**src/rtl/alu_pkg.sv**
```systemverilog
// Shared types for the sequential ALU: op codes, {C,S,V,Z} status layout and FSM states.
package alu_pkg;

  typedef enum logic [3:0] {
    OP_SHR  = 4'h0,
    OP_SHL  = 4'h1,
    OP_ROR  = 4'h2,
    OP_ROL  = 4'h3,
    OP_INC  = 4'h4,
    OP_DEC  = 4'h5,
    OP_ADD  = 4'h6,
    OP_SUB  = 4'h7,
    OP_NOT  = 4'h8,
    OP_AND  = 4'h9,
    OP_OR   = 4'hA,
    OP_XOR  = 4'hB,
    OP_MOV  = 4'hC,
    OP_SHRN = 4'hD,
    OP_SHLN = 4'hE,
    OP_MUL  = 4'hF
  } alu_op_e;

  typedef struct packed {
    logic c;
    logic s;
    logic v;
    logic z;
  } status_t;

  typedef enum logic [1:0] {
    IDLE = 2'd0,
    RUN  = 2'd1,
    DONE = 2'd2
  } alu_state_e;

  localparam int STATUS_C = 3;
  localparam int STATUS_S = 2;
  localparam int STATUS_V = 1;
  localparam int STATUS_Z = 0;

endpackage

```
**src/rtl/alu_comb.sv**
```systemverilog
// Combinational single-cycle ALU datapath. Shifts/rotates/logic ops keep V (and logic ops keep C);
// SHRN/SHLN here only cover n=0 (result=a, C and V passed through).
module alu_comb
  import alu_pkg::*;
#(
  parameter int WIDTH = 8
) (
  input  alu_op_e          op,
  input  logic [WIDTH-1:0] a,
  input  logic [WIDTH-1:0] b,
  input  logic             c_in,
  input  logic             v_in,
  output logic [WIDTH-1:0] res,
  output status_t          st
);

  logic [WIDTH:0] sum;
  logic           c;
  logic           v;
  logic           defined;

  always_comb begin
    sum     = '0;
    res     = '0;
    c       = c_in;
    v       = v_in;
    defined = 1'b1;
    case (op)
      OP_SHR:  begin res = a >> 1; c = a[0]; end
      OP_SHL:  begin res = a << 1; c = a[WIDTH-1]; end
      OP_ROR:  begin res = {c_in, a[WIDTH-1:1]}; c = a[0]; end
      OP_ROL:  begin res = {a[WIDTH-2:0], c_in}; c = a[WIDTH-1]; end
      OP_INC: begin
        sum = {1'b0, a} + {{WIDTH{1'b0}}, 1'b1};
        res = sum[WIDTH-1:0];
        c   = sum[WIDTH];
        v   = ~a[WIDTH-1] & res[WIDTH-1];
      end
      // DEC adds all-ones, so C=1 means no borrow, matching SUB.
      OP_DEC: begin
        sum = {1'b0, a} + {1'b0, {WIDTH{1'b1}}};
        res = sum[WIDTH-1:0];
        c   = sum[WIDTH];
        v   = a[WIDTH-1] & ~res[WIDTH-1];
      end
      OP_ADD: begin
        sum = {1'b0, a} + {1'b0, b};
        res = sum[WIDTH-1:0];
        c   = sum[WIDTH];
        v   = (a[WIDTH-1] == b[WIDTH-1]) && (res[WIDTH-1] != a[WIDTH-1]);
      end
      OP_SUB: begin
        sum = {1'b0, a} + {1'b0, ~b} + {{WIDTH{1'b0}}, 1'b1};
        res = sum[WIDTH-1:0];
        c   = sum[WIDTH];
        v   = (a[WIDTH-1] != b[WIDTH-1]) && (res[WIDTH-1] != a[WIDTH-1]);
      end
      OP_NOT:  res = ~a;
      OP_AND:  res = a & b;
      OP_OR:   res = a | b;
      OP_XOR:  res = a ^ b;
      OP_MOV:  res = a;
      OP_SHRN, OP_SHLN: res = a;
      default: defined = 1'b0;
    endcase

    st.c = defined & c;
    st.s = defined & res[WIDTH-1];
    st.v = defined & v;
    st.z = defined & (res == '0);
  end

endmodule

```
**src/rtl/seq_alu.sv**
```systemverilog
// Multi-cycle ALU: FSM, bit-serial shifter and counter around alu_comb.
// Define SEQ_ALU_MUL_EN to make op F an unsigned shift-add multiply.
module seq_alu
  import alu_pkg::*;
#(
  parameter int WIDTH = 8
) (
  input  logic             clk,
  input  logic             rst,
  input  logic             in_valid,
  output logic             in_ready,
  input  logic [3:0]       op_in,
  input  logic [WIDTH-1:0] a_in,
  input  logic [WIDTH-1:0] b_in,
  input  logic [3:0]       status_in,
  output logic             out_valid,
  input  logic             out_ready,
  output logic [WIDTH-1:0] result_out,
  output logic [WIDTH-1:0] result_hi_out,
  output logic [3:0]       status_out,
  output alu_state_e       state_dbg
);

  localparam int SHW = $clog2(WIDTH);
  localparam int CW  = SHW + 1;

  // Handshake: a request transfers on a rising edge with in_valid && in_ready (IDLE only);
  // a result transfers on a rising edge with out_valid && out_ready (DONE only).
  alu_op_e          op;
  alu_op_e          op_q;
  alu_state_e       state;
  logic [WIDTH-1:0] comb_res;
  status_t          comb_st;
  status_t          run_st;
  logic [WIDTH-1:0] sh_q;
  logic [WIDTH-1:0] sh_nx;
  logic             c_q;
  logic             c_nx;
  logic             v_q;
  logic [CW-1:0]    cnt_q;
  logic [SHW-1:0]   n;
  logic             is_shift_run;

  assign op           = alu_op_e'(op_in);
  assign n            = b_in[SHW-1:0];
  assign is_shift_run = ((op == OP_SHRN) || (op == OP_SHLN)) && (n != '0);
  assign state_dbg    = state;

  alu_comb #(.WIDTH(WIDTH)) u_comb (
    .op   (op),
    .a    (a_in),
    .b    (b_in),
    .c_in (status_in[STATUS_C]),
    .v_in (status_in[STATUS_V]),
    .res  (comb_res),
    .st   (comb_st)
  );

`ifdef SEQ_ALU_MUL_EN
  // Multiply: sh_q holds the multiplier (low half of the product grows in from the top).
  logic [WIDTH-1:0] hi_q;
  logic [WIDTH-1:0] hi_nx;
  logic [WIDTH-1:0] ma_q;
  logic [WIDTH:0]   mul_sum;

  always_comb begin
    mul_sum = {1'b0, hi_q} + (sh_q[0] ? {1'b0, ma_q} : '0);
    hi_nx   = mul_sum[WIDTH:1];
  end
`else
  assign result_hi_out = '0;
`endif

  always_comb begin
    sh_nx = sh_q;
    c_nx  = c_q;
    if (op_q == OP_SHRN) begin
      sh_nx = sh_q >> 1;
      c_nx  = sh_q[0];
    end else if (op_q == OP_SHLN) begin
      sh_nx = sh_q << 1;
      c_nx  = sh_q[WIDTH-1];
    end
`ifdef SEQ_ALU_MUL_EN
    else if (op_q == OP_MUL) begin
      sh_nx = {mul_sum[0], sh_q[WIDTH-1:1]};
    end
`endif

    run_st.c = c_nx;
    run_st.s = sh_nx[WIDTH-1];
    run_st.v = v_q;
    run_st.z = (sh_nx == '0);
`ifdef SEQ_ALU_MUL_EN
    if (op_q == OP_MUL) begin
      run_st.c = |hi_nx;
      run_st.v = |hi_nx;
    end
`endif
  end

  always_ff @(posedge clk) begin
    if (rst) begin
      state      <= IDLE;
      in_ready   <= 1'b1;
      out_valid  <= 1'b0;
      result_out <= '0;
      status_out <= '0;
      op_q       <= OP_SHR;
      sh_q       <= '0;
      c_q        <= 1'b0;
      v_q        <= 1'b0;
      cnt_q      <= '0;
`ifdef SEQ_ALU_MUL_EN
      hi_q          <= '0;
      ma_q          <= '0;
      result_hi_out <= '0;
`endif
    end else begin
      case (state)
        IDLE: begin
          if (in_valid) begin
            op_q     <= op;
            sh_q     <= a_in;
            c_q      <= status_in[STATUS_C];
            v_q      <= status_in[STATUS_V];
            cnt_q    <= CW'(n);
            in_ready <= 1'b0;
            if (is_shift_run) begin
              state <= RUN;
            end
`ifdef SEQ_ALU_MUL_EN
            else if (op == OP_MUL) begin
              state <= RUN;
              sh_q  <= b_in;
              ma_q  <= a_in;
              hi_q  <= '0;
              cnt_q <= CW'(WIDTH);
            end
`endif
            else begin
              state      <= DONE;
              out_valid  <= 1'b1;
              result_out <= comb_res;
              status_out <= comb_st;
`ifdef SEQ_ALU_MUL_EN
              result_hi_out <= '0;
`endif
            end
          end
        end
        // The final step's outputs are taken from the next-step values so DONE lands on that edge.
        RUN: begin
          sh_q  <= sh_nx;
          c_q   <= c_nx;
          cnt_q <= cnt_q - 1'b1;
`ifdef SEQ_ALU_MUL_EN
          hi_q  <= hi_nx;
`endif
          if (cnt_q == CW'(1)) begin
            state      <= DONE;
            out_valid  <= 1'b1;
            result_out <= sh_nx;
            status_out <= run_st;
`ifdef SEQ_ALU_MUL_EN
            result_hi_out <= (op_q == OP_MUL) ? hi_nx : '0;
`endif
          end
        end
        DONE: begin
          if (out_ready) begin
            state     <= IDLE;
            in_ready  <= 1'b1;
            out_valid <= 1'b0;
          end
        end
        default: state <= IDLE;
      endcase
    end
  end

endmodule
```
**config.mk**
```make
export PLATFORM = asap7
export DESIGN_NAME = seq_alu
export DESIGN_NICKNAME = d
export VERILOG_FILES = /design/src/rtl/alu_pkg.sv /design/src/rtl/alu_comb.sv /design/src/rtl/seq_alu.sv
export SDC_FILE = /design/constraint.sdc
export NUM_CORES = 1
export LEC_CHECK = 0
export ABC_CLOCK_PERIOD_IN_PS = 350
export BUFFER_PORTS_ARGS = -buffer_cell BUFx4_ASAP7_75t_R
export CORE_MARGIN = 1
export CORE_UTILIZATION = 45
export CORNER = BC
export CTS_CLUSTER_DIAMETER = 40
export DETAILED_ROUTE_END_ITERATION = 8
export GPL_TIMING_DRIVEN = 0
export PLACE_DENSITY = 0.7
export SKIP_LAST_GASP = 1
export SYNTH_ARGS = -nofsm -noshare
export SYNTH_HDL_FRONTEND = slang
export SYNTH_SLANG_ARGS = --single-unit
```
**constraint.sdc**
```tcl
# times in ps, capacitances in fF
create_clock -name clk -period 350 [get_ports clk]
set_input_delay 52.5 -clock clk [delete_from_list [all_inputs] [get_ports clk]]
set_output_delay 52.5 -clock clk [all_outputs]
set_load 0.5 [all_outputs]
```
==> results of run 1 <==
## power breakdown
part | internal [uW] | switching (uW)
sequential | 161 | 10.9
clock | 75.9 | 57.5
combinational | 123 | 117
total | 360 | 186
## worst max-delay path: cells and delay by family
kind	cells	cell delay, ps
AO/OA/AOI/OAI	3	67
adder cells (fa/ha/maj)	2	34
buffers and inverters	4	76
AND/OR/NAND/NOR	5	100
## logic make-up after synthesis
family / after synthesis / synth area share
fa+ha+maj: 7 / 0.01908
compound gates: 182 / 0.3809
simple gates: 178 / 0.2745
buf+inv: 99 / 0.1013
xor+xnor: 23 / 0.06213
flops: 33 / 0.1614
other cells: 1 / 0.0007339
## final cells by class
| cell class | count | area share |
|---|---|---|
| Buffer | 50 | 0.05780 |
| Timing Repair Buffer | 33 | 0.05038 |
| Sequential cell | 33 | 0.1439 |
| Tap cell | 84 | 0.03664 |
| Inverter | 49 | 0.03250 |
| Multi-Input combinational cell | 390 | 0.6567 |
| Clock buffer | 6 | 0.01418 |
| Tie cell | 8 | 0.005234 |
| Clock inverter | 2 | 0.002617 |
## final timing paths
kind	slack (ps)	to	from	depth (start not counted)
max	52	status_out[0]$_SDFFE_PP0P_	a_in[0]	14
min	31	out_valid$_SDFFE_PP0P_	rst	3
max reg2reg	120	status_out[0]$_SDFFE_PP0P_	state_dbg[0]$_SDFFE_PP0P_	7
min reg2reg	40	result_out[2]$_SDFFE_PP0P_	result_out[2]$_SDFFE_PP0P_	1
## metal layers
metal  share of wire  wire (um)  track usage
M7                 0          0            0
M6                 0          0            0
M5             0.024         38      0.01754
M4              0.13        203      0.03268
M3              0.48        748       0.2087
M2              0.36        567       0.2503
## metrics by stage
stage | hold WS, ps | worst slack [ps] | cells | instance area (um^2)
after floorplan | 39.04 | 48.45 | 530 | 59.91
after global placement | 40.17 | 7.275 | 647 | 65.73
after detailed placement | 40.41 | 4.226 | 647 | 65.73
after CTS | 31.20 | 53.91 | 655 | 66.85
after global routing | 30.47 | 44.83 | 655 | 66.85
final | 31.00 | 52.16 | 655 | 66.85
## sequential cells by signal (all words and copies together) (netlist names)
signal      flops
v_q             1
state_dbg       2
result_out      8
out_valid       1
in_ready        1
op_q            4
c_q             1
sh_q            8
status_out      3
cnt_q           4
## cells in the final DEF (no fill, tap or decap), drive strengths merged, types with 16 or more instances in the layout
cell,netlist,routed
AND2,37,37
AND3,20,20
AO21,41,41
AO221,17,17
BUF,50,89
DFFHQN,33,33
INV,49,51
NAND2,33,33
OA21,25,25
OA211,31,31
OR2,19,19
OR3,22,22
XNOR2,16,16
==> flow_summary_export.csv, run 1 <==
group,metric,value,unit
status,status,"completed",
min_path,worstHoldPathType,"in2reg",
finish,fin_nets,601,
job,maxCapViolCount,0,
setup_path,required,385,ps
timing,tightestPinTransition,60.33,ps
clocking,path_clk_slew,17,ps
clocking,postCtsSetupRepairBufs,0,
finish,drive_gt1_frac,0.4326,
timing,fmaxAchievable,3358,MHz
yosys,netlist_instances,523,
power_and_ir_drop,vdd_ir_drop_max,4787,uV
clocking,cts_hold_buffers,0,
route,drt_first_iter_violations,189,
global_routing,grt_pass1_wl,2438,um
place,numPortBuffers,33,
route,routedWlPerCell,2.377,um
timing,setup_viol,0,
clocking,clk_latency,42,ps
finish,post-route-util,0.5149,
clocking,cts.path.max_buffers,2,
route,drc,0,
timing,slew_viol_final,0,
global_routing,grtUsageTotal,0.1050,
yosys,synth_most_common_cell,"INVx1",
timing,max_slew_margin,0.8115,
floorplanning,num_rows,42,
setup_path,cp_cell_sequence,"BUFx4 -> BUFx2 -> AND2x2 -> FAx1 -> INVx1 -> FAx1 -> INVx1 -> OA21x2 -> AO221x1 -> AND4x1 -> OR4x1 -> NOR3x1 -> AND4x1 -> OA21x2",
clocking,cts_buffers,5,
yosys,ys_async_sr_fraction,0,
route,first_pass_iters,4,
global_routing,grt_pass1_vias,4771,
timing,post-route-period-util,0.8510,
finish,diodes,0,
setup_path,crit_arrival,333,ps
yosys,syn_area_per_cell,0.1140,um^2
yosys,synth_area,59.60,um^2
power_and_ir_drop,finalPower,545.4,uW
route,routed_wirelength,1557,um
yosys,synthTopCellsByArea,"DFFHQNx1, OA211x2, AO21x1",
power_and_ir_drop,power.density,8158,nW/um^2
setup_path,cp-start-kind,"primary input",
floorplanning,initial_core_util,0.4591,
yosys,synth_common_cells,"INVx1, BUFx2, AO21x1",
global_routing,grt-ovfl-total,0,
place,dpl.hpwl,1205,um
timing,rsz0062_at_grt,"false",
timing,clock_skew,2.632,ps
clocking,clock-sinks,33,
finish,seqCellArea,9.623,um^2
yosys,synth-seq-cells,33,
timing,hold_viol,0,
floorplanning,die_h,13.51,um
clocking,cts_tree,"done",
route,viasPerCell,8.119,
clocking,cts_resized,0,
floorplanning,core,129.8,um^2
yosys,synth-seq-area-share,0.1614,
setup_path,cp_slowest_cell,"AO221x1",
yosys,yosysWarnings,1,
floorplanning,io_pins,52,
setup_path,endpoint_kind,"flip-flop",
setup_path,crit_fanout,10,
timing,finalSetupTns,0,ps
floorplanning,die_w,13.51,um
setup_path,path_class,"in2reg",
finish,nFillCells,702,
power_and_ir_drop,leakage,0.04228,uW
finish,multi_input_area,43.90,um^2
route,postRouteAntennaNets,0,
clocking,htreeDepth,2,
yosys,synth_top_area_share,0.1614,
place,gp_congestion,0.6172,
setup_path,max_stage_delay,28,ps
yosys,synth_area_leader_cell,"DFFHQNx1",
clocking,root_buffer,"BUFx4",
global_routing,grt_max_degree,13,
route,vias,5318,
yosys,synth-main-ff-cell,"DFFHQNx1",
yosys,ys_types,41,
floorplanning,dieArea,182.5,um^2
timing,fin_crit,297.8,ps
finish,syn_to_final_growth,12.16,%
Note: power is estimated with default switching activity, not from simulation.
==> run 2: changes to the inputs <==
GPL_TIMING_DRIVEN = default   (was 0)
==> run 2 against run 1 <==
Clock skew down 0.10 ps. Power down 2.9%. Sequential cell count unchanged. Highest routed layer unchanged.
==> flow_summary_export.csv, run 2 (synthesis gave the netlist of run 1 again) <==
group,metric,value,unit
clocking,root_buffer,"BUFx4",
power_and_ir_drop,vdd_ir_drop_max,3422,uV
timing,setup_viol,0,
clocking,clk_latency,41,ps
finish,drive_gt1_frac,0.3944,
timing,tightestPinTransition,89.73,ps
route,routed_wirelength,1461,um
place,numPortBuffers,41,
global_routing,grt_pass1_vias,4574,
setup_path,path_class,"in2reg",
floorplanning,num_rows,42,
finish,layout_commonest_cell,"INVx1",
floorplanning,initial_core_util,0.4591,
clocking,cts_buffers,5,
clocking,cts_tree,"done",
floorplanning,dieArea,182.5,um^2
finish,syn_to_final_growth,7.803,%
timing,finalSetupTns,0,ps
place,place_area,63.20,um^2
route,drt_first_iter_violations,171,
floorplanning,die_h,13.51,um
finish,final_area,64.25,um^2
global_routing,grtUsageTotal,0.09762,
route,route.m3.wl,698,um
timing,slew_viol_final,0,
clocking,postCtsSetupRepairBufs,0,
timing,max_slew_margin,0.7196,
place,gp_congestion,0.5863,
clocking,path_clk_slew,16,ps
job,maxCapViolCount,0,
timing,fmaxAchievable,3616,MHz
global_routing,grt-ovfl-total,0,
route,viasPerCell,8.189,
setup_path,crit_arrival,310,ps
clocking,clock-sinks,33,
route,route.m4.wl,175,um
clocking,cts_resized,0,
finish,post-route-util,0.4949,
timing,fin_crit,276.5,ps
route,m2Wirelength,559,um
finish,final_cell_mix,"INVx1, BUFx4, AO21x1, AND2x2",
finish,nFillCells,699,
timing,clock_skew,2.529,ps
floorplanning,io_pins,52,
power_and_ir_drop,leakage,0.04029,uW
route,vias,5069,
route,drc,0,
min_path,worstHoldPathType,"in2reg",
route,first_pass_iters,4,
floorplanning,die_w,13.51,um
global_routing,grt_pass1_wl,2308,um
setup_path,required,383,ps
timing,rsz0062_at_grt,"false",
clocking,htreeDepth,2,
finish,fin_nets,565,
global_routing,grt_max_degree,25,
route,routedWlPerCell,2.360,um
timing,post-route-period-util,0.7901,
setup_path,cp-start-kind,"primary input",
setup_path,crit_fanout,13,
finish,largestRegisters,"result_out: 8 flops, sh_q: 8 flops",
place,dpl.hpwl,1100,um
timing,hold_viol,0,
power_and_ir_drop,power.density,8241,nW/um^2
floorplanning,core,129.8,um^2
setup_path,endpoint_kind,"flip-flop",
clocking,cts.path.max_buffers,2,
status,status,"completed",
clocking,cts_hold_buffers,0,
route,postRouteAntennaNets,0,
finish,diodes,0,
## run 2: cell types whose count changed in the layout (fill, tap and decap cells not counted)
cell and delta:
BUFx2 -42, BUFx4 +8, BUFx12 +2, BUFx6f -2, BUFx24 -1, BUFx3 +1, INVx3 -1, INVx5 -1
## run 2: metal layers
metal  vias up  track usage  part of all wire
M7           -            0                 0
M6           0            0                 0
M5           0      0.01362             0.018
M4          32      0.02407              0.12
M3         384       0.1967              0.48
M2        2746       0.2375              0.38
M1        1907            -                 -
## run 2: power breakdown
group	switching, uW	total, uW	internal [uW]
sequential	12.3	173	161
clock	49.6	126	76.1
combinational	113	230	118
total	175	529	355
## run 2: worst paths after layout
kind	startpoint	endpoint	slack, ps	cells past startpoint
worst min register to register	result_out[5]$_SDFFE_PP0P_	result_out[5]$_SDFFE_PP0P_	40	1
worst min-delay path	rst	state_dbg[1]$_SDFFE_PP0P_	30	2
worst max-delay path	a_in[0]	status_out[0]$_SDFFE_PP0P_	73	13
worst max register to register	state_dbg[0]$_SDFFE_PP0P_	status_out[0]$_SDFFE_PP0P_	87	7
## run 2: worst max-delay path, stage by stage
cell	delay (ps)
BUFx4	24
AND2x2	21
FAx1	16
INVx1	15
FAx1	18
INVx1	18
OA21x2	22
AO221x1	28
AND4x1	14
OR4x1	28
NOR3x1	12
AND4x1	23
OA21x2	16
## run 2: final cells by class
class	instances	area, um^2	share of cell area
tap	84	2.449	0.03812
multi-input combinational	390	43.90	0.6832
inverter	49	2.172	0.03381
sequential	33	9.623	0.1498
clock buffer	8	1.050	0.01634
tie	8	0.3499	0.005446
timing repair buffer	47	4.709	0.07329
## run 2: stage by stage
step | hold WS [ps] | power (uW) | std cells | setup slack [ps]
floorplan | 39.04 | 367.5 | 530 | 48.45
global placement | 40.26 | 404.7 | 611 | 27.85
detailed placement | 40.31 | 406.5 | 611 | 26.65
CTS | 30.19 | 528.6 | 619 | 74.56
global route | 30.28 | 544.2 | 619 | 68.12
finish | 30.28 | 529.5 | 619 | 73.47
==> run 3: changes to the inputs <==
ABC_AREA = 1   (was default)
ABC_CLOCK_PERIOD_IN_PS = 282   (was 350)
PLACE_DENSITY = 0.69   (was 0.7)
clock period = 282 ps   (was 350 ps; I/O delays follow)
==> run 3 against run 2 <==
Routed wire length fell by 2.0%. Utilization rose by 0.73 points. Sequential share of layout area fell by 1.6 points. Sequential cell count did not move. Area after synthesis rose by 10%. First-iteration DRC count fell by 72%. Combinational power rose by 65%. Largest power group unchanged. Synthesized cell count rose by 15%. Critical path depth rose by 2. Sequential power rose by 38%. Non-clock buffer count rose by 15.
==> flow_summary_export.csv, run 3 <==
group,metric,value,unit
status,status,"completed",
yosys,ys_async_sr_fraction,0,
min_path,whs_endpoint,"result_out[2]$_SDFFE_PP0P_",
route,first_pass_iters,3,
setup_path,cp_common_cell,"AOI21x1",
route,vias,5117,
yosys,synthTopCellsByArea,"DFFHQNx1, NAND2x1, NOR2x1",
route,postRouteAntennaNets,0,
yosys,synth_area,65.65,um^2
clocking,cts_hold_buffers,0,
yosys,yosysWarnings,1,
yosys,netlist_instances,604,
floorplanning,num_rows,44,
global_routing,grtUsageTotal,0.09032,
floorplanning,die_h,14.08,um
clocking,htreeDepth,2,
yosys,synth_top_area_share,0.1466,
route,routedWlPerCell,1.954,um
setup_path,required,319,ps
timing,rsz0062_at_grt,"false",
setup_path,endpoint_kind,"flip-flop",
clocking,cts_resized,0,
floorplanning,die_w,14.08,um
timing,slew_viol_final,0,
timing,finalSetupTns,0,ps
route,drt_first_iter_violations,48,
yosys,ys_types,40,
floorplanning,initial_core_util,0.4589,
power_and_ir_drop,vdd_ir_drop_max,3216,uV
clocking,path_clk_slew,15,ps
global_routing,grt_pass1_vias,4745,
clocking,root_buffer,"BUFx4",
route,drc,0,
setup_path,r2r-start,"state_dbg[1]$_SDFFE_PP0P_",
timing,clock_skew,2.129,ps
setup_path,critPathTopFamily,"compound AO/OA/AOI/OAI gates",
setup_path,path_class,"in2reg",
timing,post-route-period-util,0.8134,
finish,drive_gt1_frac,0.2744,
place,gp_congestion,0.5747,
yosys,synth-main-ff-cell,"DFFHQNx1",
floorplanning,core,143.1,um^2
job,maxCapViolCount,0,
timing,setup_viol,0,
setup_path,rrSetupSlack,64,ps
timing,max_slew_margin,0.7358,
finish,syn_to_final_growth,9.438,%
floorplanning,io_pins,52,
place,preCtsSetupSlack,4.047,ps
clocking,cts.path.max_buffers,2,
clocking,cts_buffers,5,
finish,layout_commonest_cell,"NAND2x1",
finish,diodes,0,
timing,fmaxAchievable,4360,MHz
clocking,clk_latency,41,ps
setup_path,cp_slowest_cell,"FAx1",
yosys,synth_most_common_cell,"NAND2x1",
place,dpl.hpwl,1203,um
setup_path,cp_cell_sequence,"BUFx4 -> AND2x2 -> FAx1 -> INVx1 -> FAx1 -> INVx1 -> NAND2x1 -> AOI21x1 -> AOI21x1 -> BUFx3 -> AOI21x1 -> AOI21x1 -> NAND3x1 -> AO21x1 -> AND2x4",
floorplanning,dieArea,198.2,um^2
setup_path,max_stage_delay,22,ps
yosys,synth-seq-cells,33,
min_path,worstHoldPathType,"in2reg",
setup_path,crit_buf_inv,4,
route,viasPerCell,6.981,
yosys,synth_area_leader_cell,"DFFHQNx1",
min_path,hp-start,"rst",
clocking,clock-sinks,33,
finish,nFillCells,800,
setup_path,cp-start-kind,"primary input",
finish,fin_nets,676,
global_routing,grt-ovfl-total,0,
power_and_ir_drop,leakage,0.04473,uW
finish,largestRegisters,"result_out: 8 flops, sh_q: 8 flops",
clocking,postCtsSetupRepairBufs,0,
setup_path,crit_arrival,266,ps
yosys,syn_area_per_cell,0.1087,um^2
power_and_ir_drop,power.density,10170,nW/um^2
yosys,synth-seq-area-share,0.1466,
yosys,synth_common_cells,"NAND2x1, NOR2x1, INVx1",
timing,setup_ws,52.63,ps
min_path,worstHoldPathCells,2,
place,numPortBuffers,41,
global_routing,grt_pass1_wl,2294,um
setup_path,crit_fanout,3,
timing,tightestPinTransition,84.53,ps
route,routed_wirelength,1432,um
global_routing,grt_max_degree,19,
setup_path,timing.rr.end,"status_out[0]$_SDFFE_PP0P_",
clocking,cts_tree,"done",
setup_path,r2r_cells,9,
timing,fin_crit,229.4,ps
timing,hold_viol,0,
finish,final_cell_mix,"NAND2x1, NOR2x1, INVx1, BUFx4, OA21x2",
-- run 3: changes by cell type after synthesis, sizes merged, moves of 20 or more --
cell,delta
NAND3,+26
OAI21,+20
INV,+35
OA211,-28
NAND2,+72
NOR2,+68
AOI21,+23
OR3,-21
-- run 3: per-stage QoR --
step           hold WS (ps)  utilization  cells  cell area (um^2)  total power, uW
3_5_place_dp          36.48       0.4974    726             71.15            623.7
5_1_grt               24.42       0.5022    733             71.85            757.7
6_report              24.62       0.5022    733             71.85            730.6
2_1_floorplan         35.19            -    611             65.96            559.2
3_3_place_gp          36.21       0.4974    726             71.15            619.8
4_1_cts               24.28       0.5022    733             71.85            733.9
-- run 3: logic make-up after synthesis --
logic type | synth area share
and+or+nand+nor | 0.4151
xor gates and xnor gates | 0.02199
adders and majority gates | 0.01133
other | 0.0006662
buffers and inverters | 0.1128
AOI/OAI and AO/OA | 0.2916
DFF | 0.1466
-- run 3: cell type report --
type                       count  area [um^2]  share of cell area
multi-input combinational    451        48.58              0.6761
sequential                    33        9.623              0.1339
timing repair buffer          62        6.080             0.08462
inverter                      84        3.951             0.05499
tap                           88        2.566             0.03571
clock buffer                   7       0.6998            0.009740
tie                            8       0.3499            0.004870
-- run 3: report_power, final --
group	switching [uW]	internal (uW)	leakage [uW]
logic	210	169	0.0389
clock network	57.8	55.5	0.000511
registers	20.6	218	0.00529
-- run 3: worst max-delay path by stage --
stage | startpoint | to | slack [ps] | depth (start not counted)
6_report | a_in[0] | result_out[7]$_SDFFE_PP0P_ | 53 | 15
5_1_grt | a_in[0] | result_out[7]$_SDFFE_PP0P_ | 42 | 15
4_1_cts | a_in[0] | result_out[7]$_SDFFE_PP0P_ | 53 | 15
3_5_place_dp | a_in[0] | result_out[7]$_SDFFE_PP0P_ | 4 | 15
3_3_place_gp | a_in[0] | result_out[7]$_SDFFE_PP0P_ | 6 | 15
2_1_floorplan | a_in[0] | result_out[7]$_SDFFE_PP0P_ | 10 | 15
-- run 3: metal layers --
| metal | GRT usage | vias up | wire, um |
|---|---|---|---|
| M6 | 0 | 0 | 0 |
| M4 | 0.01477 | 34 | 120 |
| M1 | - | 2021 | - |
| M5 | 0.01985 | 0 | 37 |
| M2 | 0.2067 | 2760 | 545 |
| M7 | 0 | - | 0 |
| M3 | 0.1927 | 302 | 729 |
-- run 3: worst register-to-register path, delay by kind of cell, from the launching register on --
kind | cells | stage delay (ps)
buffers and inverters | 2 | 54
flip-flops | 1 | 52
AND/OR/NAND/NOR | 5 | 73
AO/OA/AOI/OAI | 2 | 31
